--- config.mk ---
export PLATFORM = ihp-sg13g2
export DESIGN_NAME = i2s_sample_sink
export DESIGN_NICKNAME = d
export VERILOG_FILES = /design/src/rtl/i2s_sample_sink.sv
export SDC_FILE = /design/constraint.sdc
export NUM_CORES = 1
export LEC_CHECK = 0
export ABC_AREA = 1
export ABC_CLOCK_PERIOD_IN_PS = 2100
export BUFFER_PORTS_ARGS = -buffer_cell sg13g2_buf_4
export CAP_MARGIN = 10
export CORE_UTILIZATION = 65
export CTS_BUF_LIST = sg13g2_buf_8 sg13g2_buf_16
export DETAILED_ROUTE_END_ITERATION = 8
export GPL_ROUTABILITY_DRIVEN = 0
export PLACE_DENSITY = 0.91
export REMOVE_ABC_BUFFERS = 1
export SETUP_SLACK_MARGIN = 0.05
export SLEW_MARGIN = 15
export SYNTH_ARGS = -nofsm -noshare
export SYNTH_HDL_FRONTEND = slang
export SYNTH_SLANG_ARGS = --single-unit
--- constraint.sdc ---
create_clock -name clk -period 2.1 [get_ports clk]
set_input_delay 0.21 -clock clk [delete_from_list [all_inputs] [get_ports clk]]
set_output_delay 0.21 -clock clk [all_outputs]
set_load 0.1 [all_outputs]
--- src/rtl/i2s_sample_sink.sv ---
// i2s_sample_sink: buffers offset-binary samples and plays them, mono on both channels, to an I2S DAC.
// Latency: a sample waiting in the FIFO is popped at the next frame start; its MSB leaves in slot 1.
// Backpressure: sample_ready is registered !full; SINK_UNDERRUN_HOLD_EN repeats the last word on underrun.

module sink_fifo #(
   parameter int W     = 16,
   parameter int DEPTH = 8,
   parameter int LW    = $clog2(DEPTH) + 1
) (
   input  logic          clk,
   input  logic          rst_active_high,
   input  logic          push,
   input  logic [W-1:0]  push_dat,
   input  logic          pop,
   output logic [W-1:0]  pop_dat,
   output logic          empty,
   output logic          full_nxt,
   output logic [LW-1:0] level
);
   localparam int AW = $clog2(DEPTH);

   logic [W-1:0]  mem_q [DEPTH];
   logic [AW-1:0] wr_ptr_q, wr_ptr_d;
   logic [AW-1:0] rd_ptr_q, rd_ptr_d;
   logic [LW-1:0] level_q, level_d;
   logic          do_push, do_pop;

   always_comb begin
      do_push  = push && (level_q != LW'(DEPTH));
      do_pop   = pop && (level_q != '0);
      wr_ptr_d = wr_ptr_q;
      rd_ptr_d = rd_ptr_q;
      level_d  = level_q;
      if (do_push) wr_ptr_d = wr_ptr_q + AW'(1);
      if (do_pop)  rd_ptr_d = rd_ptr_q + AW'(1);
      case ({do_push, do_pop})
         2'b10:   level_d = level_q + LW'(1);
         2'b01:   level_d = level_q - LW'(1);
         default: level_d = level_q;
      endcase
   end

   always_ff @(posedge clk) begin
      if (rst_active_high) begin
         wr_ptr_q <= '0;
         rd_ptr_q <= '0;
         level_q  <= '0;
      end else begin
         wr_ptr_q <= wr_ptr_d;
         rd_ptr_q <= rd_ptr_d;
         level_q  <= level_d;
      end
   end

   // Storage needs no reset: the pointers define what is valid.
   always_ff @(posedge clk) begin
      if (do_push) mem_q[wr_ptr_q] <= push_dat;
   end

   assign pop_dat  = mem_q[rd_ptr_q];
   assign empty    = (level_q == '0);
   assign full_nxt = (level_d == LW'(DEPTH));
   assign level    = level_q;
endmodule

module i2s_sample_sink #(
   parameter int CLK_DIV    = 4,
   parameter int FIFO_DEPTH = 8
) (
   input  logic                          clk,
   input  logic                          rst_active_high,
   input  logic [15:0]                   sample_in,
   input  logic                          sample_valid,
   output logic                          sample_ready,
   input  logic                          underrun_clr,
   output logic                          underrun,
   output logic [$clog2(FIFO_DEPTH):0]   fifo_level,
   output logic                          i2s_bclk,
   output logic                          i2s_lrclk,
   output logic                          i2s_sdata
);
   localparam int LW = $clog2(FIFO_DEPTH) + 1;
   localparam int DW = $clog2(CLK_DIV);

   logic [DW-1:0] div_q, div_d;
   logic          bclk_q, bclk_d;
   logic          lrclk_q, lrclk_d;
   logic          sdata_q, sdata_d;
   logic [4:0]    slot_q, slot_d;
   logic [15:0]   cur_word_q, cur_word_d;
   logic [15:0]   next_word_q, next_word_d;
   logic          underrun_q, underrun_d;
   logic          ready_q, ready_d;
   logic          fall;
   logic [3:0]    bit_idx;
   logic          fifo_push, fifo_pop, fifo_empty, fifo_full_nxt;
   logic [15:0]   fifo_dat;
   logic [LW-1:0] fifo_lvl;
`ifdef SINK_UNDERRUN_HOLD_EN
   logic [15:0]   last_word_q, last_word_d;
`endif

   assign fifo_push = sample_valid && ready_q;

   sink_fifo #(
      .W     (16),
      .DEPTH (FIFO_DEPTH),
      .LW    (LW)
   ) u_fifo (
      .clk             (clk),
      .rst_active_high (rst_active_high),
      .push            (fifo_push),
      .push_dat        (sample_in ^ 16'h8000),
      .pop             (fifo_pop),
      .pop_dat         (fifo_dat),
      .empty           (fifo_empty),
      .full_nxt        (fifo_full_nxt),
      .level           (fifo_lvl)
   );

   always_comb begin
      div_d  = div_q + DW'(1);
      bclk_d = bclk_q;
      fall   = 1'b0;
      if (div_q == DW'(CLK_DIV - 1)) begin
         div_d  = '0;
         bclk_d = ~bclk_q;
         fall   = bclk_q;
      end
   end

   // Bit for the slot being entered is cur_word[15 - slot_q[3:0]], i.e. one bclk behind lrclk.
   assign bit_idx = ~slot_q[3:0];

   always_comb begin
      slot_d      = slot_q;
      lrclk_d     = lrclk_q;
      sdata_d     = sdata_q;
      cur_word_d  = cur_word_q;
      next_word_d = next_word_q;
      underrun_d  = underrun_q && !underrun_clr;
      fifo_pop    = 1'b0;
`ifdef SINK_UNDERRUN_HOLD_EN
      last_word_d = last_word_q;
`endif
      if (fall) begin
         slot_d  = slot_q + 5'd1;
         lrclk_d = slot_d[4];
         if (slot_q == 5'd31) begin
            if (!fifo_empty) begin
               fifo_pop    = 1'b1;
               next_word_d = fifo_dat;
`ifdef SINK_UNDERRUN_HOLD_EN
               last_word_d = fifo_dat;
`endif
            end else begin
               underrun_d  = 1'b1;
`ifdef SINK_UNDERRUN_HOLD_EN
               next_word_d = last_word_q;
`else
               next_word_d = 16'h0000;
`endif
            end
         end
         if (slot_q == 5'd0) begin
            cur_word_d = next_word_q;
            sdata_d    = next_word_q[15];
         end else begin
            sdata_d    = cur_word_q[bit_idx];
         end
      end
   end

   assign ready_d = !fifo_full_nxt;

   always_ff @(posedge clk) begin
      if (rst_active_high) begin
         div_q       <= '0;
         bclk_q      <= 1'b0;
         lrclk_q     <= 1'b0;
         sdata_q     <= 1'b0;
         slot_q      <= '0;
         cur_word_q  <= 16'h0000;
         next_word_q <= 16'h0000;
         underrun_q  <= 1'b0;
         ready_q     <= 1'b0;
      end else begin
         div_q       <= div_d;
         bclk_q      <= bclk_d;
         lrclk_q     <= lrclk_d;
         sdata_q     <= sdata_d;
         slot_q      <= slot_d;
         cur_word_q  <= cur_word_d;
         next_word_q <= next_word_d;
         underrun_q  <= underrun_d;
         ready_q     <= ready_d;
      end
   end

`ifdef SINK_UNDERRUN_HOLD_EN
   always_ff @(posedge clk) begin
      if (rst_active_high) last_word_q <= 16'h0000;
      else                 last_word_q <= last_word_d;
   end
`endif

   assign sample_ready = ready_q;
   assign underrun     = underrun_q;
   assign fifo_level   = fifo_lvl;
   assign i2s_bclk     = bclk_q;
   assign i2s_lrclk    = lrclk_q;
   assign i2s_sdata    = sdata_q;
endmodule
==> metrics.txt, run 1 <==
Syn Inst Count 958; FF-to-FF End cur_word_q[11]; vias per std cell 5.99; final worst slack 0.311 ns; I/O pins 29; P_leak 414 nW; simple-gate share of the synthesized area 0.161; largest net degree at the start of global routing 17; setup violators final 0; fmax 559 MHz; Area Overhead vs Synth 22.5%; Hold Crit Class in2reg; TritonCTS clock tree built; unrepaired setup endpoints after global routing no; CP required 2.34 ns; CTS sink cnt 184; final core occ 0.817; Final Cycle Share 0.852; die width 190 µm; Final HPWL DP 20.6 mm; post-CTS setup buffer count 0; Final TNS setup 0 ns; flops & latches, synth 184; initial DRC count 632; mapped cell area 15,500 µm²; logic gate share of total power 0.059; final hold violations 0; Slew @ Worst Pin 0.434 ns; First-pass DRT Iterations 5; compound-gate portion of the synthesized area 0.188; via count 7,520; CTS Root Cell buf_8; max cap viols 0; share of cells above drive strength 1 0.0892; slew margin rel. 0.827; CP endpoint cur_word_q[11]; Global Route Usage Sum 0.114; Post-Place Cells 1,189; clock latency on the worst-skew pair 0.38 ns; Crit Path Class reg2reg; die area 35,900 µm²; Register Area 9010 µm²; CORE AREA 23,300 µm²; Post-Route Skew 0.0107 ns; Multi-input gate area 5460 µm²; row cnt 40; Critical path origin slot_q[1]; Avg WL per Cell 23.8 µm; Net Switching 0.00151 W; most frequent cells in the layout dfrbpq_1 (184), tiehi (184), a21oi_1 (160); largest family of logic cells by synthesized area compound AO/OA/AOI/OAI gates; TritonCTS Buffers 49; synthesized area per cell 16.2 µm²; Well-Tap Cells 0; vias in the first global route 7,439; CTS Buffer Depth 3; nature of the critical path startpoint register; pins over their fanout limit 1; critical path arrival 2.03 ns; Clock Pin Slew Worst Setup and Hold Paths 0.03 ns; R2R depth 10; initial antenna violation count 0; Reg2Reg Setup Slack 0.31 ns; number of routed nets with antenna violations 0; Final Slew Violations 0; FILL cells 796; Worst IR Drop VDD 4.24 mV; Worst Setup End Kind register; Overall Power 0.00911 W; status finished, violations left; first-pass GRT wire length 48.4 mm; Reg power frac 0.569; Crit Path Max Fanout 8; Seq/Total Area, Yosys 0.580; Overflow after GRT 0; failing checks max-fanout violations; XOR/XNOR Fraction of Synth Area 0.00187; Clk network pwr share 0.371; Final Net Count 1,270; P_int 0.00760 W; r2r startpoint slot_q[1]; Starting Density 0.667; # DRC 0; portion of netlist area occupied by mux cells 0; Die Height 190 µm; switching share of power 0.166; min cycle time layout 1.79 ns; power per cell area 479 nW/µm²; ANT cells 0; port bufs 28; Unique masters post-synth 30; pre-CTS WS 0.397 ns; H-Tree Depth 5; Yosys warning total 1; total wire length 29.9 mm; Non-Filler Instances 1,256
[worst min path at each step]
stage / slack (ns) / end / cells past startpoint / from
2_1_floorplan: 0.26 / register / 1 / u_fifo.rd_ptr_q[2]
5_1_grt: 0.003 / u_fifo.mem_q[4][4] / 3 / sample_in[4]
3_5_place_dp: 0.27 / register / 1 / u_fifo.rd_ptr_q[2]
3_3_place_gp: 0.27 / u_fifo.rd_ptr_q[2] / 1 / u_fifo.rd_ptr_q[2]
4_1_cts: 0.002 / u_fifo.mem_q[1][10] / 3 / sample_in[10]
6_report: 0.03 / u_fifo.mem_q[1][8] / 3 / sample_in[8]
[flip-flops by register name (all words and copies together) (netlist names), named ones only]
name and flops:
u_fifo.mem_q 128, cur_word_q 16, next_word_q 16, slot_q 4, u_fifo.level 4, u_fifo.rd_ptr_q 3
u_fifo.wr_ptr_q 3, div_q 2, i2s_bclk 1, i2s_lrclk 1, i2s_sdata 1, sample_ready 1
underrun 1
[stage by stage]
stage,hold slack [ns],cell area (µm²)
4_1_cts,0.00221,19000
2_1_floorplan,0.257,16300
3_3_place_gp,0.274,17300
3_5_place_dp,0.274,17300
5_1_grt,0.00349,19000
6_report,0.0283,19000
[final cells by class]
| class | instances | area share |
|---|---|---|
| clock inverters | 8 | 0.00229 |
| flip-flops and latches | 184 | 0.474 |
| inverters | 87 | 0.0251 |
| clock buffers | 49 | 0.0791 |
| repair buffers | 122 | 0.0629 |
| tie cells | 184 | 0.0702 |
| multi-input cells | 622 | 0.287 |
[worst max-delay path: stages, from the launching register on]
cell	delay, ns
dfrbpq_1	0.17
buf_1	0.13
nor2_1	0.23
nand2_1	0.11
nor3_1	0.13
nand2_1	0.24
inv_2	0.14
buf_2	0.14
buf_1	0.18
o21ai_1	0.10
a21oi_1	0.08
[cells in the mapped netlist (all sizes together)]
library cell,instances,area share
a22oi,24,0.017
a21o,11,0.0090
nand3,27,0.016
nor2b,5,0.0034
xnor2,1,0.00093
nor3,20,0.015
nand2b,21,0.013
a21oi,161,0.094
and2,1,0.00058
tiehi,1,0.00047
o21ai,117,0.068
nand4,5,0.0035
buf,64,0.037
nand2,128,0.062
inv,87,0.031
nor2,99,0.047
dfrbpq,184,0.58
xor2,1,0.00093
or4,1,0.00093
[power groups by stage]
stage	clock network [W]	logic (W)	registers [W]
after floorplan	0	0.000349	0.00521
after global placement	0	0.000481	0.00522
after detailed placement	0	0.000500	0.00523
after CTS	0.00339	0.000525	0.00519
after global routing	0.00355	0.000601	0.00520
final	0.00338	0.000542	0.00519
[cells by family (layout without fill, tap and decap cells)]
logic type / count (synthesis) / in the layout
other cells: 1 / 184
flops: 184 / 184
compound gates: 313 / 313
buf+inv: 151 / 266
xor+xnor: 2 / 2
simple gates: 307 / 307
[layer usage]
layer / wire, µm / vias up / GRT usage
Metal3: 11900 / 374 / 0.161
Metal1: - / 3739 / -
Metal5: 46 / - / 0
Metal4: 2120 / 9 / 0.00932
Metal2: 15800 / 3398 / 0.302
[what timing repair did]
| item | CTS | global route |
|---|---|---|
| endpoints found under the hold margin | 14 | 2 |
| hold buffers | 8 | 2 |
| gates resized for setup | 0 | 0 |
Power figures use the tool's default switching activity.
==> run 2: changes to the inputs <==
--- a/config.mk
+++ b/config.mk
@@ -14,6 +14,7 @@
 export DETAILED_ROUTE_END_ITERATION = 8
 export GPL_ROUTABILITY_DRIVEN = 0
 export PLACE_DENSITY = 0.91
+export RECOVER_POWER = 100
 export REMOVE_ABC_BUFFERS = 1
 export SETUP_SLACK_MARGIN = 0.05
 export SLEW_MARGIN = 15
==> metrics.txt, run 2 (synthesized netlist as in run 1, its figures left out) <==
CORE AREA 23,300 µm² (unchanged); initial DRC count 624 (-1.3%); post-CTS setup buffer count 0 (unchanged); first-pass GRT wire length 48.4 mm (unchanged); pins over their fanout limit 1 (unchanged); critical path arrival 2.11 ns (+0.08 ns); status finished, violations left; WHS 0.0269 ns (-0.00148 ns); Net Switching 0.00152 W (+0.26%); I/O pins 29 (unchanged); Metal3 usage 0.161 (unchanged); Hold Crit Class in2reg; Final HPWL DP 20.6 mm (unchanged); row cnt 40 (unchanged); Worst Setup End Kind register; Starting Density 0.667 (unchanged); die width 190 µm (unchanged); Metal4 Usage GRT 0.00932 (unchanged); Well-Tap Cells 0 (unchanged); H-Tree Depth 5 (unchanged); port bufs 28 (unchanged); CTS resizes 0 (unchanged); Metal3 routed WL 11.9 mm (+0.16%); initial antenna violation count 0 (unchanged); TritonCTS clock tree built; share of cells above drive strength 1 0.0709 (-0.0183); Worst IR Drop VDD 4.24 mV (+0.12%); CP required 2.33 ns (about the same); vias per std cell 5.99 (unchanged); P_int 0.00759 W (about the same); slew margin rel. 0.824 (-0.00260); logic gate share of total power 0.059 (about the same); Die Height 190 µm (unchanged); Metal4 Wirelength 2.20 mm (+3.8%); final hold violations 0 (unchanged); nature of the critical path startpoint register; Global Route Usage Sum 0.114 (unchanged); gr busiest metal Metal2; CTS Buffer Depth 3 (unchanged); Avg WL per Cell 23.8 µm (about the same); r2r startpoint u_fifo.level[0]; total wire length 29.9 mm (about the same); Crit Path Class reg2reg; Clk network pwr share 0.372 (about the same); Final Slew Violations 0 (unchanged); FILL cells 814 (+2.3%); WL Metal2 15.7 mm (-0.63%); switching share of power 0.167 (+0.000433); hold path start sample_in[4]; fmax 531 MHz (-5.1%); power per cell area 482 nW/µm² (+0.58%); Crit Path Max Fanout 8 (unchanged); max cap viols 0 (unchanged); ANT cells 0 (unchanged); unrepaired setup endpoints after global routing no; final core occ 0.812 (-0.00467); most frequent cells in the layout dfrbpq_1 (184), tiehi (184), a21oi_1 (160); TritonCTS Buffers 49 (unchanged); First-pass DRT Iterations 5 (unchanged); number of routed nets with antenna violations 0 (unchanged); # DRC 0 (unchanged); register with the most flip-flops u_fifo.mem_q; failing checks max-fanout violations; min cycle time layout 1.88 ns (+0.0952 ns); Area Overhead vs Synth 21.8%; Reg power frac 0.569 (about the same); CTS Root Cell buf_8; setup violators final 0 (unchanged); P_leak 415 nW (+0.43%); Clock Pin Slew Worst Setup and Hold Paths 0.03 ns (about the same); via count 7,520 (unchanged); Slew @ Worst Pin 0.441 ns (+0.00652 ns); top flop regs u_fifo.mem_q (128), cur_word_q (16), next_word_q (16); Post-Route Skew 0.0181 ns (+0.00740 ns); Overflow after GRT 0 (unchanged); largest net degree at the start of global routing 17 (unchanged); Critical path origin u_fifo.level[0]; clock latency on the worst-skew pair 0.38 ns (about the same); die area 35,900 µm² (unchanged); Final Net Count 1,270 (unchanged); max FFs per register 128 (unchanged); Metal2 Usage GRT 0.302 (unchanged); Final Cycle Share 0.897 (+0.0453); CTS sink cnt 184 (unchanged); vias in the first global route 7,439 (unchanged)
-- run 2: changes by cell type in the layout (fill, tap and decap cells not counted), moves of 3 or more --
cell    change
buf_2       -7
buf_1      +16
nor2_2      -3
buf_4       -9
nor2_1      +3
-- run 2: power groups by stage --
stage | clock network (W) | logic (W) | registers, W
CTS | 0.00339 | 0.000525 | 0.00519
finish | 0.00339 | 0.000537 | 0.00519
floorplan | 0 | 0.000349 | 0.00521
global route | 0.00355 | 0.000596 | 0.00520
detailed placement | 0 | 0.000500 | 0.00523
global placement | 0 | 0.000481 | 0.00522
-- run 2: stage by stage --
stage	total power [W]	setup slack (ns)	cells	TNS, ns	instance area (µm²)
2_1_floorplan	0.00556	-0.143	1077	-1.55	16300
3_3_place_gp	0.00570	0.465	1189	0	17300
3_5_place_dp	0.00573	0.397	1189	0	17300
4_1_cts	0.00910	0.362	1254	0	19000
5_1_grt	0.00935	0.0872	1256	0	18900
6_report	0.00911	0.216	1256	0	18900
-- run 2: cell type report --
type	instances	area [µm²]	area share
sequential	184	9010	0.476
multi-input combinational	622	5430	0.287
clock buffer	49	1500	0.0795
tie	184	1340	0.0706
timing repair buffer	122	1120	0.0592
inverter	87	475	0.0251
clock inverter	8	43.5	0.00230
-- run 2: path summary, 6_finish.rpt --
| path | end | cells after the start | slack (ns) |
|---|---|---|---|
| min reg2reg | register | 1 | 0.28 |
| max reg2reg | u_fifo.mem_q[7][7] | 10 | 0.22 |
| min | u_fifo.mem_q[4][4] | 3 | 0.03 |
| max | u_fifo.mem_q[7][7] | 10 | 0.22 |
-- run 2: timing repair --
| item | 4_1_cts | 5_1_grt |
|---|---|---|
| hold buffers | 8 | 2 |
| hold endpoints to repair | 14 | 2 |
| endpoints found under the setup margin | 0 | 0 |
-- run 2: worst max-delay path: stages, from the launching register on --
cell and delay [ns]:
dfrbpq_1 0.28, nor2_1 0.08, nand3_1 0.05, nand2_1 0.14
nor2_1 0.16, inv_1 0.11, nor2_1 0.20, nand2_2 0.20
buf_1 0.21, buf_1 0.18, o21ai_1 0.15
-- run 2: metal layers --
metal   part of all wire  up-vias
Metal1                 -     3739
Metal2              0.53     3405
Metal3              0.40      374
Metal4             0.074        2
Metal5            0.0011        -
==> run 3: changes to the inputs <==
--- a/config.mk
+++ b/config.mk
@@ -9,11 +9,13 @@
 export ABC_CLOCK_PERIOD_IN_PS = 2100
 export BUFFER_PORTS_ARGS = -buffer_cell sg13g2_buf_4
 export CAP_MARGIN = 10
-export CORE_UTILIZATION = 65
+export CELL_PAD_IN_SITES_DETAIL_PLACEMENT = 0
+export CELL_PAD_IN_SITES_GLOBAL_PLACEMENT = 1
+export CORE_UTILIZATION = 40
 export CTS_BUF_LIST = sg13g2_buf_8 sg13g2_buf_16
 export DETAILED_ROUTE_END_ITERATION = 8
 export GPL_ROUTABILITY_DRIVEN = 0
-export PLACE_DENSITY = 0.91
+export PLACE_DENSITY = 0.72
 export RECOVER_POWER = 100
 export REMOVE_ABC_BUFFERS = 1
 export SETUP_SLACK_MARGIN = 0.05
==> metrics.txt, run 3 (synthesized netlist as in run 1, its figures left out) <==
CP required 2.34 ns (about the same); Avg WL per Cell 22.5 µm (-5.4%); share of cells above drive strength 1 0.0663 (-0.00456); initial DRC count 157 (-75%); Worst IR Drop VDD 5.33 mV (+26%); initial antenna violation count 0 (unchanged); first-pass GRT wire length 45.7 mm (-5.6%); Clock Pin Slew Worst Setup and Hold Paths 0.03 ns (about the same); First-pass DRT Iterations 5 (unchanged); failing checks max-fanout violations; min cycle time layout 1.76 ns (-0.127 ns); status finished, violations left; row cnt 51 (+28%); CORE AREA 37,900 µm² (+63%); most frequent cells in the layout dfrbpq_1 (184), tiehi (184), a21oi_1 (161); # DRC 0 (unchanged); Final Net Count 1,281 (+0.87%); I/O pins 29 (unchanged); port bufs 28 (unchanged); Global Route Usage Sum 0.0719 (-0.0418); Well-Tap Cells 0 (unchanged); final hold violations 0 (unchanged); Metal3 routed WL 13.2 mm (+10%); vias per std cell 5.45 (-8.9%); critical path arrival 2.00 ns (-0.11 ns); register with the most flip-flops u_fifo.mem_q; pins over their fanout limit 1 (unchanged); Final Slew Violations 0 (unchanged); die area 53,900 µm² (+50%); Die Height 232 µm (+22%); TritonCTS Buffers 49 (unchanged); number of routed nets with antenna violations 0 (unchanged); Final Cycle Share 0.837 (-0.0604); die width 232 µm (+22%); top flop regs u_fifo.mem_q (128), cur_word_q (16), next_word_q (16); Final Cell Area 19,000 µm² (+0.34%); CTS resizes 0 (unchanged); WL Metal2 15.0 mm (-4.7%); fmax 569 MHz (+7.2%); final core occ 0.500 (-0.312); Post-DP Area 17,400 µm² (+0.64%); slew margin rel. 0.829 (+0.00508); Reg2Reg Setup Slack 0.34 ns (+0.13 ns); H-Tree Depth 5 (unchanged); max FFs per register 128 (unchanged); largest net degree at the start of global routing 17 (unchanged); Overflow after GRT 0 (unchanged); vias in the first global route 7,239 (-2.7%); Area Overhead vs Synth 22.2%; Final HPWL DP 21.3 mm (+3.5%); FILL cells 2,253 (+180%); unrepaired setup endpoints after global routing no; Hold Crit Class in2reg; Worst Setup End Kind register; total wire length 28.5 mm (-4.6%); Crit Path Class reg2reg; power per cell area 477 nW/µm² (-0.95%); P_leak 1270 nW (+200%); TritonCTS clock tree built; CTS Root Cell buf_8; Crit Path Max Fanout 8 (unchanged); CTS Buffer Depth 3 (unchanged); via count 6,908 (-8.1%); clock latency on the worst-skew pair 0.37 ns (about the same); post-CTS setup buffer count 0 (unchanged); Overall Power 0.00906 W (-0.61%); setup violators final 0 (unchanged); Slew @ Worst Pin 0.428 ns (-0.0127 ns); CTS sink cnt 184 (unchanged); Hold-fix buffers, CTS 10 (+2); Metal4 Wirelength 371 µm (-83%); Post-Route Skew 0.00341 ns (-0.0147 ns); Starting Density 0.409 (-0.257); max cap viols 0 (unchanged); ANT cells 0 (unchanged); nature of the critical path startpoint register
[run 3: cell count changes in the layout (fill, tap and decap cells not counted), sizes merged]
| cell | change |
|---|---|
| buf | +10 |
| dlygate4sd3 | +1 |
[run 3: final cells by class]
class,instances,area [µm²],area share
clock inverter,8,43.5,0.00229
clock buffer,49,1500,0.0792
sequential,184,9010,0.475
tie,184,1340,0.0703
inverter,87,474,0.0249
timing repair buffer,133,1210,0.0637
multi-input combinational,622,5400,0.285
[run 3: metal layers]
layer   vias to the layer above  share of wire  GRT usage
Metal2                     3061           0.52      0.171
Metal5                        -              0          0
Metal1                     3769              -          -
Metal4                        0          0.013          0
Metal3                       78           0.46      0.122
[run 3: worst paths after layout]
check                      from                  to  depth (start not counted)
max reg2reg     u_fifo.level[0]  u_fifo.mem_q[2][2]                         10
max             u_fifo.level[0]  u_fifo.mem_q[2][2]                         10
min                sample_in[3]  u_fifo.mem_q[0][3]                          3
min reg2reg  u_fifo.rd_ptr_q[2]  u_fifo.rd_ptr_q[2]                          1
[run 3: critical path: stages, from the launching register on]
cell      delay, ns
dfrbpq_1       0.25
nor2_1         0.07
nand3_1        0.04
nand2_1        0.14
inv_1          0.11
nand2_1        0.16
nor3_2         0.25
buf_1          0.28
buf_1          0.20
nor2_1         0.06
a21oi_1        0.07
[run 3: where the power goes]
group,total (W),internal [W],switching [W]
clock,0.00338,0.00227,0.00110
sequential,0.00518,0.00510,0.0000790
combinational,0.000499,0.000220,0.000279
total,0.00906,0.00759,0.00146
[run 3: stage by stage]
stage	TNS (ns)	cells	hold WS [ns]	setup slack [ns]
finish	0	1267	0.0205	0.342
global route	0	1267	0.00453	0.150
CTS	0	1266	0.00601	0.387
detailed placement	0	1199	0.277	0.408
global placement	0	1199	0.271	0.457
floorplan	-1.55	1077	0.257	-0.143
